[src/rtl/hdlc_rx_drain.sv]
//------------------------------------------------------------------------------
// hdlc_rx_drain
//   Drains received frames from the Hdlc RX channel into a valid/ready byte
//   stream with an end-of-frame marker. Frames flagged erroneous by RX_SC,
//   or with an illegal length, are dropped by writing Rx_Drop.
//   Optional feature macro: HDLC_RX_DRAIN_STATS_EN (adds stat_ok/stat_bad).
//   Revision: 1.0 - initial release
//------------------------------------------------------------------------------
`default_nettype none

module hdlc_rx_drain (
  input  logic       Clk,
  input  logic       Rst,
  input  logic       Rx_Ready,
  output logic [2:0] Address,
  output logic       ReadEnable,
  output logic       WriteEnable,
  output logic [7:0] DataIn,
  input  logic [7:0] DataOut,
  output logic [7:0] m_data,
  output logic       m_valid,
  output logic       m_last,
  input  logic       m_ready,
  output logic       frame_ok,
  output logic       frame_bad
`ifdef HDLC_RX_DRAIN_STATS_EN
  ,
  output logic [15:0] stat_ok,
  output logic [15:0] stat_bad
`endif
);

  localparam logic [2:0] RX_SC_ADDR   = 3'h2;
  localparam logic [2:0] RX_BUFF_ADDR = 3'h3;
  localparam logic [2:0] RX_LEN_ADDR  = 3'h4;
  localparam logic [7:0] MAX_LEN      = 8'd126;
  localparam logic [7:0] DROP_CMD     = 8'h02;

  typedef enum logic [2:0] {
    S_IDLE = 3'd0,
    S_SC   = 3'd1,
    S_LEN  = 3'd2,
    S_BYTE = 3'd3,
    S_PUSH = 3'd4,
    S_DROP = 3'd5,
    S_HOLD = 3'd6
  } state_t;

  state_t     r_state;
  logic       r_wait;   // first cycle of a read state: DataOut not yet valid
  logic [7:0] r_len;
  logic [7:0] r_cnt;

  // Length is illegal when zero or beyond the largest frame Hdlc can hold
  logic       w_len_bad;
  assign w_len_bad = (DataOut == 8'd0) || (DataOut > MAX_LEN);

  // Main drain FSM; strobes and pulses default low so each lasts one cycle
  always_ff @(posedge Clk or posedge Rst) begin
    if (Rst) begin
      r_state     <= S_IDLE;
      r_wait      <= 1'b0;
      r_len       <= 8'd0;
      r_cnt       <= 8'd0;
      Address     <= 3'd0;
      ReadEnable  <= 1'b0;
      WriteEnable <= 1'b0;
      DataIn      <= 8'd0;
      m_data      <= 8'd0;
      m_valid     <= 1'b0;
      m_last      <= 1'b0;
      frame_ok    <= 1'b0;
      frame_bad   <= 1'b0;
    end else begin
      ReadEnable  <= 1'b0;
      WriteEnable <= 1'b0;
      frame_ok    <= 1'b0;
      frame_bad   <= 1'b0;
      case (r_state)
        S_IDLE: begin
          if (Rx_Ready) begin
            Address    <= RX_SC_ADDR;
            ReadEnable <= 1'b1;
            r_wait     <= 1'b1;
            r_state    <= S_SC;
          end
        end
        S_SC: begin
          if (r_wait) begin
            r_wait <= 1'b0;
          end else if (|DataOut[4:2]) begin
            r_state <= S_DROP;
          end else begin
            Address    <= RX_LEN_ADDR;
            ReadEnable <= 1'b1;
            r_wait     <= 1'b1;
            r_state    <= S_LEN;
          end
        end
        S_LEN: begin
          if (r_wait) begin
            r_wait <= 1'b0;
          end else begin
            r_len <= DataOut;
            if (w_len_bad) begin
              r_state <= S_DROP;
            end else begin
              r_cnt      <= DataOut;
              Address    <= RX_BUFF_ADDR;
              ReadEnable <= 1'b1;
              r_wait     <= 1'b1;
              r_state    <= S_BYTE;
            end
          end
        end
        S_BYTE: begin
          if (r_wait) begin
            r_wait <= 1'b0;
          end else begin
            m_data  <= DataOut;
            m_valid <= 1'b1;
            m_last  <= (r_cnt == 8'd1);
            r_state <= S_PUSH;
          end
        end
        S_PUSH: begin
          if (m_ready) begin
            m_valid <= 1'b0;
            m_last  <= 1'b0;
            r_cnt   <= r_cnt - 8'd1;
            if (m_last) begin
              frame_ok <= 1'b1;
              r_state  <= S_IDLE;
            end else begin
              Address    <= RX_BUFF_ADDR;
              ReadEnable <= 1'b1;
              r_wait     <= 1'b1;
              r_state    <= S_BYTE;
            end
          end
        end
        S_DROP: begin
          Address     <= RX_SC_ADDR;
          DataIn      <= DROP_CMD;
          WriteEnable <= 1'b1;
          frame_bad   <= 1'b1;
          r_state     <= S_HOLD;
        end
        S_HOLD: begin
          r_state <= S_IDLE;
        end
        default: begin
          r_state <= S_IDLE;
        end
      endcase
    end
  end

`ifdef HDLC_RX_DRAIN_STATS_EN
  // Saturating frame counters driven by the registered result pulses
  always_ff @(posedge Clk or posedge Rst) begin
    if (Rst) begin
      stat_ok  <= 16'd0;
      stat_bad <= 16'd0;
    end else begin
      if (frame_ok && (stat_ok != 16'hFFFF))
        stat_ok <= stat_ok + 16'd1;
      if (frame_bad && (stat_bad != 16'hFFFF))
        stat_bad <= stat_bad + 16'd1;
    end
  end
`endif

  // Captured length is kept for debug visibility only
  logic w_len_unused;
  assign w_len_unused = ^r_len;

endmodule

`default_nettype wire

[config.mk]
export PLATFORM = asap7
export DESIGN_NAME = hdlc_rx_drain
export DESIGN_NICKNAME = d
export VERILOG_FILES = /design/src/rtl/hdlc_rx_drain.sv
export SDC_FILE = /design/constraint.sdc
export NUM_CORES = 1
export LEC_CHECK = 0
export BUFFER_PORTS_ARGS = -buffer_cell BUFx2_ASAP7_75t_R
export CAP_MARGIN = 5
export CORE_MARGIN = 2
export CORE_UTILIZATION = 40
export CORNER = WC
export DETAILED_ROUTE_END_ITERATION = 10
export GPL_TIMING_DRIVEN = 0
export PLACE_DENSITY = 0.64
export SYNTH_ARGS = -nofsm -noshare
export SYNTH_HDL_FRONTEND = slang
export SYNTH_SLANG_ARGS = --single-unit
[constraint.sdc]
# times in ps, capacitances in fF
create_clock -name Clk -period 530 [get_ports Clk]
set_input_delay 0 -clock Clk [delete_from_list [all_inputs] [get_ports Clk]]
set_output_delay 0 -clock Clk [all_outputs]
set_load 2 [all_outputs]
==> impl_summary.log, run 1 <==
[metrics] outcome: finished clean
[metrics] worst hold margin: 2.190 ps
[metrics] path type of the worst min-delay path: primary input to async pin
[metrics] Worst Path Arrival: 501 ps
[metrics] antenna cells: 0
[metrics] level count of the clock H-tree: 2
[metrics] data required time of the worst path: 576 ps
[metrics] FF+latch area: 10.99 um^2
[metrics] number of buffers created by CTS: 5
[metrics] starting density of the core: 42.38%
[metrics] length of routed M4 wiring: 51 um
[metrics] pin count of the biggest net entering global routing: 20
[metrics] worst clock skew: 5.688 ps
[metrics] Post-DP HPWL: 437.6 um
[metrics] fill cell count: 346
[metrics] startpoint class of the critical path: flop
[metrics] Routed Antenna Nets: 0
[metrics] Finish-stage setup viols: 0
[metrics] maximum net fanout on the critical path: 10
[metrics] number of vias per cell after detailed routing: 5.846
[metrics] critical path class: flop to flop
[metrics] Critical-path top delay cell: DFFASRHQNx1
[metrics] netlist area before placement: 27.06 um^2
[metrics] Longest Clk Path Bufs: 2
[metrics] largest vdd supply drop: 1742 uV
[metrics] postcts setup bufs: 0
[metrics] placeable core region: 63.85 um^2
[metrics] fmax: 2197 MHz
[metrics] die span in y: 12.23 um
[metrics] top cells by area in the synthesized netlist: DFFASRHQNx1 41%, OA21x2 6.8%, INVx1 4.5%, AOI21x1 4.3%, BUFx2 4.0%
[metrics] Overall Global Routing Usage: 4.754%
[metrics] sequential element share of the synthesized area: 40.63%
[metrics] number of synthesized register bits: 29
[metrics] slew of the pin with the lowest slew margin: 127.9 ps
[metrics] row cnt: 29
[metrics] static leakage power: 332.2 nW
[metrics] post-layout net count: 298
[metrics] most area-hungry cell type in the Yosys netlist: DFFASRHQNx1
[metrics] initial DRC count: 53
[metrics] footprint of the multi-input gates: 13.14 um^2
[metrics] Min Clock Period, post-route: 455.2 ps
[metrics] post-synthesis area per instance: 0.1333 um^2
[metrics] M2 WL: 239 um
[metrics] fraction of final layout cells sized beyond drive strength 1: 41.81%
[metrics] global-route wire length before repair: 935 um
[metrics] commonest cells in the netlist: 29 x DFFASRHQNx1, 28 x INVx1, 18 x OA21x2, 15 x BUFx2, 11 x OR2x2
[metrics] Final TNS setup: 0 ps
[metrics] vias in the first global route: 1860
[metrics] overall routed net length: 560 um
[metrics] synth unique cells: 31
[metrics] clock latency reported for the late side of the worst-skew pair: 73 ps
[metrics] cell area power density: 9404 mW/mm^2
[metrics] top cell type's share of synthesized area: 40.63%
[metrics] Remaining Overflow, GRT: 0
[metrics] share of the cycle needed by the critical path after routing: 85.90%
[metrics] number of hold-slack violations in the final timing report: 0
[metrics] sequence of cells on the critical path: BUFx3 -> NAND2x1 -> OR3x1 -> BUFx2 -> INVx1 -> OA21x2
[metrics] first drt pass iteration count: 4
[metrics] wire per inst: 1.623 um
[metrics] clock-pin transition on the worst setup and hold timing paths: 41 ps
[metrics] highest cell delay on the worst timing path: 125 ps
[metrics] share of synthesized registers carrying an async set or reset: 100.0%
[metrics] CTS tree: built
[metrics] total of max-cap violations: 0
[metrics] final max-slew violation count: 0
[metrics] synthesis-to-finish area growth: 25.54%
[metrics] crit path capture type: flop
[metrics] M3 Routed Length: 248 um
[metrics] CTS Sinks: 29
[metrics] clock tree root buffer cell: BUFx2
[metrics] die outline area: 149.5 um^2
[metrics] via count: 2017
[metrics] port bufs: 29
[metrics] flip-flop cell with the highest count after synthesis: DFFASRHQNx1
[metrics] weighted congestion at the end of routability-driven global placement: 0.5426
[metrics] Yosys warning total: 1
[metrics] Die Wd: 12.23 um
[metrics] setup repair after global routing missed its margin: no
[metrics] Slew HR: 60.04%
[metrics] most used standard cell by instance count after synthesis: DFFASRHQNx1
[metrics] post-synthesis cell count: 203
[metrics] DRC violations left: 0
[metrics] I/O Pins: 37
## placed cells by master (no fill, tap or decap)
master and instances:
OR3x1 7, OA21x2 18, OR2x2 11, OA22x2 1, NAND2x1 10, NAND3x1 1
AND3x1 9, INVx2 1, OR4x1 1, XOR2x2 1, NOR2x1 5, AO221x1 1
NOR2x2 1, AO21x1 10, BUFx6f 4, OAI21x1 7, AOI21x1 10, NAND2x2 2
DFFASRHQNx1 29, INVx1 27, TIEHIx1 29, AND2x2 5, XNOR2x2 5, OA211x2 5
BUFx2 64, AND4x1 8, TIELOx1 7, NOR3x1 1, AO32x1 2, BUFx3 1
AND5x1 3, AO211x2 1
## cell families after synthesis
kind of cell | count (synthesis) | synth area share (%)
XOR/XNOR | 6 | 3.556
AO/OA/AOI/OAI | 55 | 22.31
flip-flops | 29 | 40.63
buffers and inverters | 47 | 10.51
AND/OR/NAND/NOR | 64 | 22.68
other | 2 | 0.3233
## final cells by class
class	count	area share, %
multi-input cells	125	38.67
flip-flops and latches	29	32.36
repair buffers	42	9.227
well taps	58	4.979
plain buffers	19	4.764
tie cells	36	4.635
inverters	28	3.648
clock buffers	8	1.717
## sequential cells by signal, summed over array words and instances, names as in the netlist
register,count
m_data,8
DataIn,1
r_state,3
frame_ok,1
Address,3
r_cnt,8
m_valid,1
m_last,1
ReadEnable,1
r_wait,1
frame_bad,1
## path summary, 6_finish.rpt
kind,startpoint,end,slack (ps),cells after the start
worst max register to register,r_state[2]$_DFFE_PP0P_,m_data[4]$_DFFE_PP0P_,75,6
worst min register to register,Address[0]$_DFFE_PP0P_,Address[0]$_DFFE_PP0P_,83,1
max in group asynchronous,Rst,r_cnt[0]$_DFFE_PP0P_,428,5
worst min-delay path,Rst,r_cnt[7]$_DFFE_PP0P_,2,4
min in group Clk,m_ready,r_state[2]$_DFFE_PP0P_,7,4
worst max-delay path,r_state[2]$_DFFE_PP0P_,m_data[4]$_DFFE_PP0P_,75,6
## metal layers
| metal | up-vias | global-route usage (%) | part of all wire [%] |
|---|---|---|---|
| M1 | 802 | - | - |
| M2 | 1090 | 11.18 | 43 |
| M3 | 104 | 8.588 | 44 |
| M4 | 21 | 2.071 | 9.1 |
| M5 | 0 | 1.417 | 3.8 |
| M6 | 0 | 0 | 0 |
| M7 | - | 0 | 0 |
## metrics by stage
| stage | worst slack [ps] | util [%] | power (mW) | instances | cell area, um^2 |
|---|---|---|---|---|---|
| floorplan | 119.0 | - | 0.2592 | 237 | 28.55 |
| global placement | 85.79 | 50.67 | 0.2908 | 324 | 32.35 |
| detailed placement | 83.87 | 50.92 | 0.2919 | 325 | 32.51 |
| CTS | 77.27 | 53.21 | 0.3209 | 345 | 33.97 |
| global route | 59.85 | 53.21 | 0.3348 | 345 | 33.97 |
| finish | 74.75 | 53.21 | 0.3195 | 345 | 33.97 |
## critical path, delay by kind of cell (launching register included)
family	cells	cell delay, ps
AOI/OAI and AO/OA	1	53
DFF	1	125
and+or+nand+nor	2	75
buffers and inverters	3	172
## what timing repair did
item,CTS,global route
resized for setup,0,0
endpoints found under the hold margin,34,0
hold buffers,12,0
## power by group
part | internal (mW) | switching, mW
Combinational | 0.0952 | 0.0939
Sequential | 0.0840 | 0.0179
Clock | 0.0118 | 0.0164
Total | 0.191 | 0.128
Power figures use the tool's default switching activity.
==> run 2, diff against run 1 <==
CORE_MARGIN = unset   (was 2)
==> run 2 against run 1 <==
Compared with the run above:
- global-route usage increased by 1.8 points
- sequential share of layout area fell by 0.30 points
- register-to-register slack better by 4 ps
- cell count up 0.87%
- maximum frequency grew 0.93%
- utilization is 1.3 points lower
- clock skew rose by 0.75 ps
- largest cell class unchanged
- largest power group unchanged
- highest routed layer unchanged
==> impl_summary.log, run 2 (synthesis results as in run 1) <==
[metrics] fin worst setup slack: 78.95 ps
[metrics] DRC violations left: 0
[metrics] synthesis-to-finish area growth: 26.73%
[metrics] port bufs: 29
[metrics] Slew HR: 68.13%
[metrics] postcts setup bufs: 0
[metrics] sequence of cells on the critical path: BUFx3 -> NAND2x1 -> OR3x1 -> BUFx2 -> INVx1 -> OA21x2
[metrics] Min Clock Period, post-route: 451.0 ps
[metrics] placeable core region: 66.05 um^2
[metrics] largest vdd supply drop: 1774 uV
[metrics] worst flop-to-flop path startpoint: r_state[2]$_DFFE_PP0P_
[metrics] worst flop-to-flop path endpoint: m_data[4]$_DFFE_PP0P_
[metrics] leading cell type in the layout, fill and taps excluded: BUFx2
[metrics] overall routed net length: 523 um
[metrics] fill cell count: 386
[metrics] share of the cycle needed by the critical path after routing: 85.10%
[metrics] footprint of the multi-input gates: 13.14 um^2
[metrics] setup repair after global routing missed its margin: no
[metrics] CTS tree: built
[metrics] pin count of the biggest net entering global routing: 18
[metrics] switching fraction of total power: 39.62%
[metrics] die outline area: 104.6 um^2
[metrics] Overall Global Routing Usage: 6.513%
[metrics] commonest cells after routing, fill and taps aside: 64 x BUFx2, 29 x DFFASRHQNx1, 29 x TIEHIx1
[metrics] clock tree root buffer cell: BUFx2
[metrics] fmax: 2217 MHz
[metrics] internal power: 0.1933 mW
[metrics] global-route wire length before repair: 850 um
[metrics] worst clock skew: 6.438 ps
[metrics] number of vias per cell after detailed routing: 5.784
[metrics] path type of the worst min-delay path: primary input to async pin
[metrics] final max-slew violation count: 0
[metrics] number of hold-slack violations in the final timing report: 0
[metrics] Hold Buf Count CTS: 14
[metrics] fraction of final layout cells sized beyond drive strength 1: 42.01%
[metrics] level count of the clock H-tree: 2
[metrics] Resize count post-CTS: 0
[metrics] slew of the pin with the lowest slew margin: 102.0 ps
[metrics] Critical-path top delay cell: DFFASRHQNx1
[metrics] highest cell delay on the worst timing path: 125 ps
[metrics] starting density of the core: 40.97%
[metrics] part of the power in the clock network: 9.5%
[metrics] post-layout net count: 300
[metrics] antenna cells: 0
[metrics] Post-DP HPWL: 398.8 um
[metrics] number of buffers created by CTS: 5
[metrics] CTS Sinks: 29
[metrics] proportion of power drawn by combinational gates: 58.8%
[metrics] Finish-stage setup viols: 0
[metrics] outcome: finished clean
[metrics] register-to-register setup slack: 79 ps
[metrics] vias in the first global route: 1808
[metrics] startpoint class of the critical path: flop
[metrics] cell area power density: 9353 mW/mm^2
[metrics] clock latency reported for the late side of the worst-skew pair: 72 ps
[metrics] I/O Pins: 37
[metrics] depth of the most critical reg-to-reg path: 6
[metrics] Routed Antenna Nets: 0
[metrics] die span in y: 10.23 um
[metrics] Post-Place Worst Slack: 86.18 ps
[metrics] data required time of the worst path: 575 ps
[metrics] first drt pass iteration count: 3
[metrics] Final TNS setup: 0 ps
[metrics] Longest Clk Path Bufs: 2
[metrics] crit path capture type: flop
[metrics] Remaining Overflow, GRT: 0
[metrics] weighted congestion at the end of routability-driven global placement: 0.5083
[metrics] worst hold margin: 8.798 ps
[metrics] share of power burned in registers: 31.7%
[metrics] maximum net fanout on the critical path: 10
[metrics] via count: 2013
[metrics] Worst Path Arrival: 496 ps
[metrics] row cnt: 30
[metrics] largest registers: m_data (8), r_cnt (8)
[metrics] static leakage power: 337.6 nW
[metrics] wire per inst: 1.503 um
[metrics] switching power: 0.1271 mW
[metrics] FF+latch area: 10.99 um^2
[metrics] clock-pin transition on the worst setup and hold timing paths: 43 ps
[metrics] initial DRC count: 55
[metrics] critical path class: flop to flop
[metrics] final core utilization: 51.92%
[metrics] Die Wd: 10.23 um
[metrics] total of max-cap violations: 0
[run 2: cell count changes in the layout (fill, tap and decap cells not counted), sizes merged]
| cell | previous run | this run |
|---|---|---|
| BUF | 69 | 70 |
[run 2: worst max path at each step]
stage	end	depth (start not counted)	startpoint	slack, ps
after global routing	m_data[4]$_DFFE_PP0P_	6	r_state[2]$_DFFE_PP0P_	53
after floorplan	r_cnt[2]$_DFFE_PP0P_	6	r_state[1]$_DFFE_PP0P_	119
after detailed placement	m_data[4]$_DFFE_PP0P_	6	r_state[2]$_DFFE_PP0P_	86
final	m_data[4]$_DFFE_PP0P_	6	r_state[2]$_DFFE_PP0P_	79
after global placement	m_data[4]$_DFFE_PP0P_	6	r_state[2]$_DFFE_PP0P_	87
after CTS	m_data[4]$_DFFE_PP0P_	6	r_state[2]$_DFFE_PP0P_	77
[run 2: area by class of cell]
cell class | instances | share of cell area (%)
multi-input cells | 125 | 38.31
flip-flops and latches | 29 | 32.06
repair buffers | 44 | 9.821
well taps | 60 | 5.102
plain buffers | 19 | 4.719
tie cells | 36 | 4.592
inverters | 28 | 3.614
clock buffers | 7 | 1.786
[run 2: critical path, delay by kind of cell (launching register included)]
family | cells | cell delay [ps]
and+or+nand+nor | 2 | 75
AOI/OAI and AO/OA | 1 | 52
DFF | 1 | 125
buffers and inverters | 3 | 169
[run 2: stage by stage]
step,cell area [um^2],cells,total power [mW]
6_report,34.29,348,0.3207
5_1_grt,34.29,348,0.3348
4_1_cts,34.29,348,0.3228
3_5_place_dp,32.66,327,0.2911
3_3_place_gp,32.41,326,0.2899
2_1_floorplan,28.55,237,0.2592
[run 2: per-layer routing]
| layer | track usage [%] | wire, um | share of wire, % |
|---|---|---|---|
| M6 | 0 | 0 | 0 |
| M5 | 2.210 | 22 | 4.2 |
| M4 | 2.444 | 47 | 9.0 |
| M2 | 15.63 | 219 | 42 |
| M7 | 0 | 0 | 0 |
| M3 | 11.74 | 234 | 45 |
[run 2: power by group through the flow]
stage / logic, mW / clock network [mW] / registers, mW
5_1_grt: 0.199 / 0.0325 / 0.103
6_report: 0.189 / 0.0305 / 0.102
2_1_floorplan: 0.158 / 0 / 0.101
4_1_cts: 0.190 / 0.0314 / 0.102
3_5_place_dp: 0.188 / 0 / 0.103
3_3_place_gp: 0.186 / 0 / 0.103
==> run 3, diff against run 2 <==
ABC_AREA = 1   (was unset)
PLACE_DENSITY = 0.68   (was 0.64)
==> run 3 against run 2 <==
Compared with the run above:
- sequential share of layout area is 2.5 points lower
- critical path depth grew 2
- wire length grew 0.76%
- global-route usage shrank 0.50 points
- highest routed layer unchanged
- cell area up 8.3%
- via count increased by 0.89%
- die area grew 7.4%
==> impl_summary.log, run 3 <==
[metrics] weighted congestion at the end of routability-driven global placement: 0.5461
[metrics] level count of the clock H-tree: 2
[metrics] I/O Pins: 37
[metrics] crit path capture type: flop
[metrics] Post-DP HPWL: 434.4 um
[metrics] CTS Sinks: 29
[metrics] first drt pass iteration count: 2
[metrics] global-route wire length before repair: 865 um
[metrics] top cells by area in the synthesized netlist: DFFASRHQNx1 37%, OAI21x1 9.1%, NOR2x1 6.8%, NAND2x1 6.2%, INVx1 5.6%
[metrics] depth of the most critical reg-to-reg path: 8
[metrics] register-to-register setup slack: 87 ps
[metrics] Die Wd: 10.60 um
[metrics] fmax: 2256 MHz
[metrics] die outline area: 112.3 um^2
[metrics] setup repair after global routing missed its margin: no
[metrics] pin count of the biggest net entering global routing: 18
[metrics] flip-flop cell with the highest count after synthesis: DFFASRHQNx1
[metrics] Longest Clk Path Bufs: 2
[metrics] commonest cells after routing, fill and taps aside: 58 x BUFx2, 37 x INVx1, 29 x DFFASRHQNx1, 29 x TIEHIx1
[metrics] top cell type's share of synthesized area: 37.20%
[metrics] total of max-cap violations: 0
[metrics] post-synthesis cell count: 228
[metrics] die span in y: 10.60 um
[metrics] CTS tree: built
[metrics] post-layout net count: 325
[metrics] highest cell delay on the worst timing path: 133 ps
[metrics] Worst Path Arrival: 485 ps
[metrics] most used standard cell by instance count after synthesis: INVx1
[metrics] path type of the worst min-delay path: primary input to flop
[metrics] DRC violations left: 0
[metrics] static leakage power: 358.3 nW
[metrics] row cnt: 31
[metrics] Final TNS setup: 0 ps
[metrics] postcts setup bufs: 0
[metrics] starting density of the core: 41.38%
[metrics] synth unique cells: 30
[metrics] outcome: finished clean
[metrics] Overall Global Routing Usage: 6.014%
[metrics] largest registers: m_data (8), r_cnt (8)
[metrics] fin worst setup slack: 86.74 ps
[metrics] sequence of cells on the critical path: NAND2x2 -> NOR3x2 -> NOR2x2 -> OAI21x1 -> NOR2x2 -> BUFx12f -> NAND2x2 -> OAI21x1
[metrics] worst flop-to-flop path endpoint: r_cnt[0]$_DFFE_PP0P_
[metrics] maximum net fanout on the critical path: 10
[metrics] number of hold-slack violations in the final timing report: 0
[metrics] number of buffers created by CTS: 5
[metrics] share of the cycle needed by the critical path after routing: 83.63%
[metrics] worst clock skew: 6.762 ps
[metrics] overall routed net length: 527 um
[metrics] final core utilization: 52.02%
[metrics] Hold Buf Count CTS: 13
[metrics] Resize count post-CTS: 0
[metrics] placeable core region: 71.41 um^2
[metrics] Yosys warning total: 1
[metrics] number of synthesized register bits: 29
[metrics] Critical-path top delay cell: DFFASRHQNx1
[metrics] Post-Place Worst Slack: 90.41 ps
[metrics] worst flop-to-flop path startpoint: r_state[0]$_DFFE_PP0P_
[metrics] CP Capture Point: r_cnt[0]$_DFFE_PP0P_
[metrics] most area-hungry cell type in the Yosys netlist: DFFASRHQNx1
[metrics] launch point of the critical path: r_state[0]$_DFFE_PP0P_
[metrics] fill cell count: 426
[metrics] slew of the pin with the lowest slew margin: 109.4 ps
[metrics] final max-slew violation count: 0
[metrics] fraction of final layout cells sized beyond drive strength 1: 31.53%
[metrics] leading cell type in the layout, fill and taps excluded: BUFx2
[metrics] sequential element share of the synthesized area: 37.20%
[metrics] critical path class: flop to flop
[metrics] via count: 2031
[metrics] wire per inst: 1.402 um
[metrics] Slew HR: 65.81%
[metrics] clock latency reported for the late side of the worst-skew pair: 74 ps
[metrics] Min Clock Period, post-route: 443.3 ps
[metrics] vias in the first global route: 1903
[metrics] initial DRC count: 23
[metrics] Routed Antenna Nets: 0
[metrics] port bufs: 29
[metrics] Remaining Overflow, GRT: 0
[metrics] data required time of the worst path: 572 ps
[metrics] startpoint class of the critical path: flop
[metrics] synthesis-to-finish area growth: 25.70%
[metrics] commonest cells in the netlist: 38 x INVx1, 29 x DFFASRHQNx1, 23 x NOR2x1, 23 x OAI21x1, 21 x NAND2x1
[metrics] Finish-stage setup viols: 0
[metrics] cell area power density: 9252 mW/mm^2
[metrics] antenna cells: 0
[metrics] clock-pin transition on the worst setup and hold timing paths: 45 ps
[metrics] clock tree root buffer cell: BUFx2
[metrics] netlist area before placement: 29.55 um^2
[metrics] largest vdd supply drop: 2266 uV
[metrics] share of synthesized registers carrying an async set or reset: 100.0%
[metrics] post-synthesis area per instance: 0.1296 um^2
[metrics] number of vias per cell after detailed routing: 5.402
run 3: changes by cell type in the layout (fill, tap and decap cells not counted), sizes merged, moves of 4 or more:
cell | before | now
AND4 | 8 | 0
AO21 | 10 | 15
BUF | 70 | 66
INV | 28 | 42
NAND2 | 12 | 30
NOR2 | 6 | 28
NOR3 | 1 | 5
OA21 | 18 | 2
OA211 | 5 | 1
OAI21 | 7 | 23
OR2 | 11 | 1
OR3 | 7 | 2
XNOR2 | 5 | 0
run 3: worst min-delay path by stage:
stage,startpoint,end,slack (ps),cells after the start
final,m_ready,r_state[2]$_DFFE_PP0P_,2,5
after global routing,m_ready,r_state[2]$_DFFE_PP0P_,4,5
after CTS,m_ready,r_state[2]$_DFFE_PP0P_,0.4,5
after detailed placement,Rst,r_state[0]$_DFFE_PP0P_,29,2
after global placement,m_ready,frame_ok$_DFF_PP0_,59,3
after floorplan,m_ready,frame_ok$_DFF_PP0_,16,2
run 3: worst max-delay path, delay by kind of cell, from the launching register on:
kind                   cells  cell delay, ps
AOI/OAI and AO/OA          2              53
and+or+nand+nor            5             181
DFF                        1             133
buffers and inverters      1              41
run 3: cells by family (layout without fill, tap and decap cells):
family / Yosys count / after routing / share of synthesized area, %
other: 2 / 36 / 0.2960
buffers and inverters: 56 / 108 / 10.85
flip-flops: 29 / 29 / 37.20
AND/OR/NAND/NOR: 88 / 88 / 31.67
XOR/XNOR: 3 / 3 / 1.628
AO/OA/AOI/OAI: 50 / 50 / 18.35
run 3: final cells by class:
class                      count  area (um^2)  share of cell area (%)
tap                           62        1.808                   4.867
timing repair buffer          44        3.368                   9.066
buffer                        14        1.312                   3.532
multi-input combinational    141        15.27                   41.09
sequential                    29        10.99                   29.59
clock buffer                   8       0.9185                   2.473
tie                           36        1.575                   4.239
inverter                      42        1.910                   5.141
run 3: metal layers:
layer / wire length [um] / track usage [%] / part of all wire (%) / vias to the layer above
M7: 0 / 0 / 0 / -
M6: 0 / 0 / 0 / 0
M5: 19 / 1.699 / 3.6 / 0
M4: 42 / 2.250 / 8.0 / 25
M3: 263 / 12.36 / 50 / 94
M2: 202 / 12.98 / 38 / 1074
M1: - / - / - / 838
run 3: power by group:
group          switching (mW)  internal [mW]
clock                  0.0177         0.0236
combinational           0.120         0.0850
sequential             0.0165         0.0810
total                   0.154          0.190
run 3: through the flow:
stage	total power [mW]	std cells	hold WS, ps	instance area (um^2)
floorplan	0.2716	262	16.44	31.04
global placement	0.3014	353	58.81	34.96
detailed placement	0.3039	354	28.52	35.21
CTS	0.3464	375	0.4187	37.08
global route	0.3588	376	3.814	37.15
finish	0.3437	376	2.168	37.15
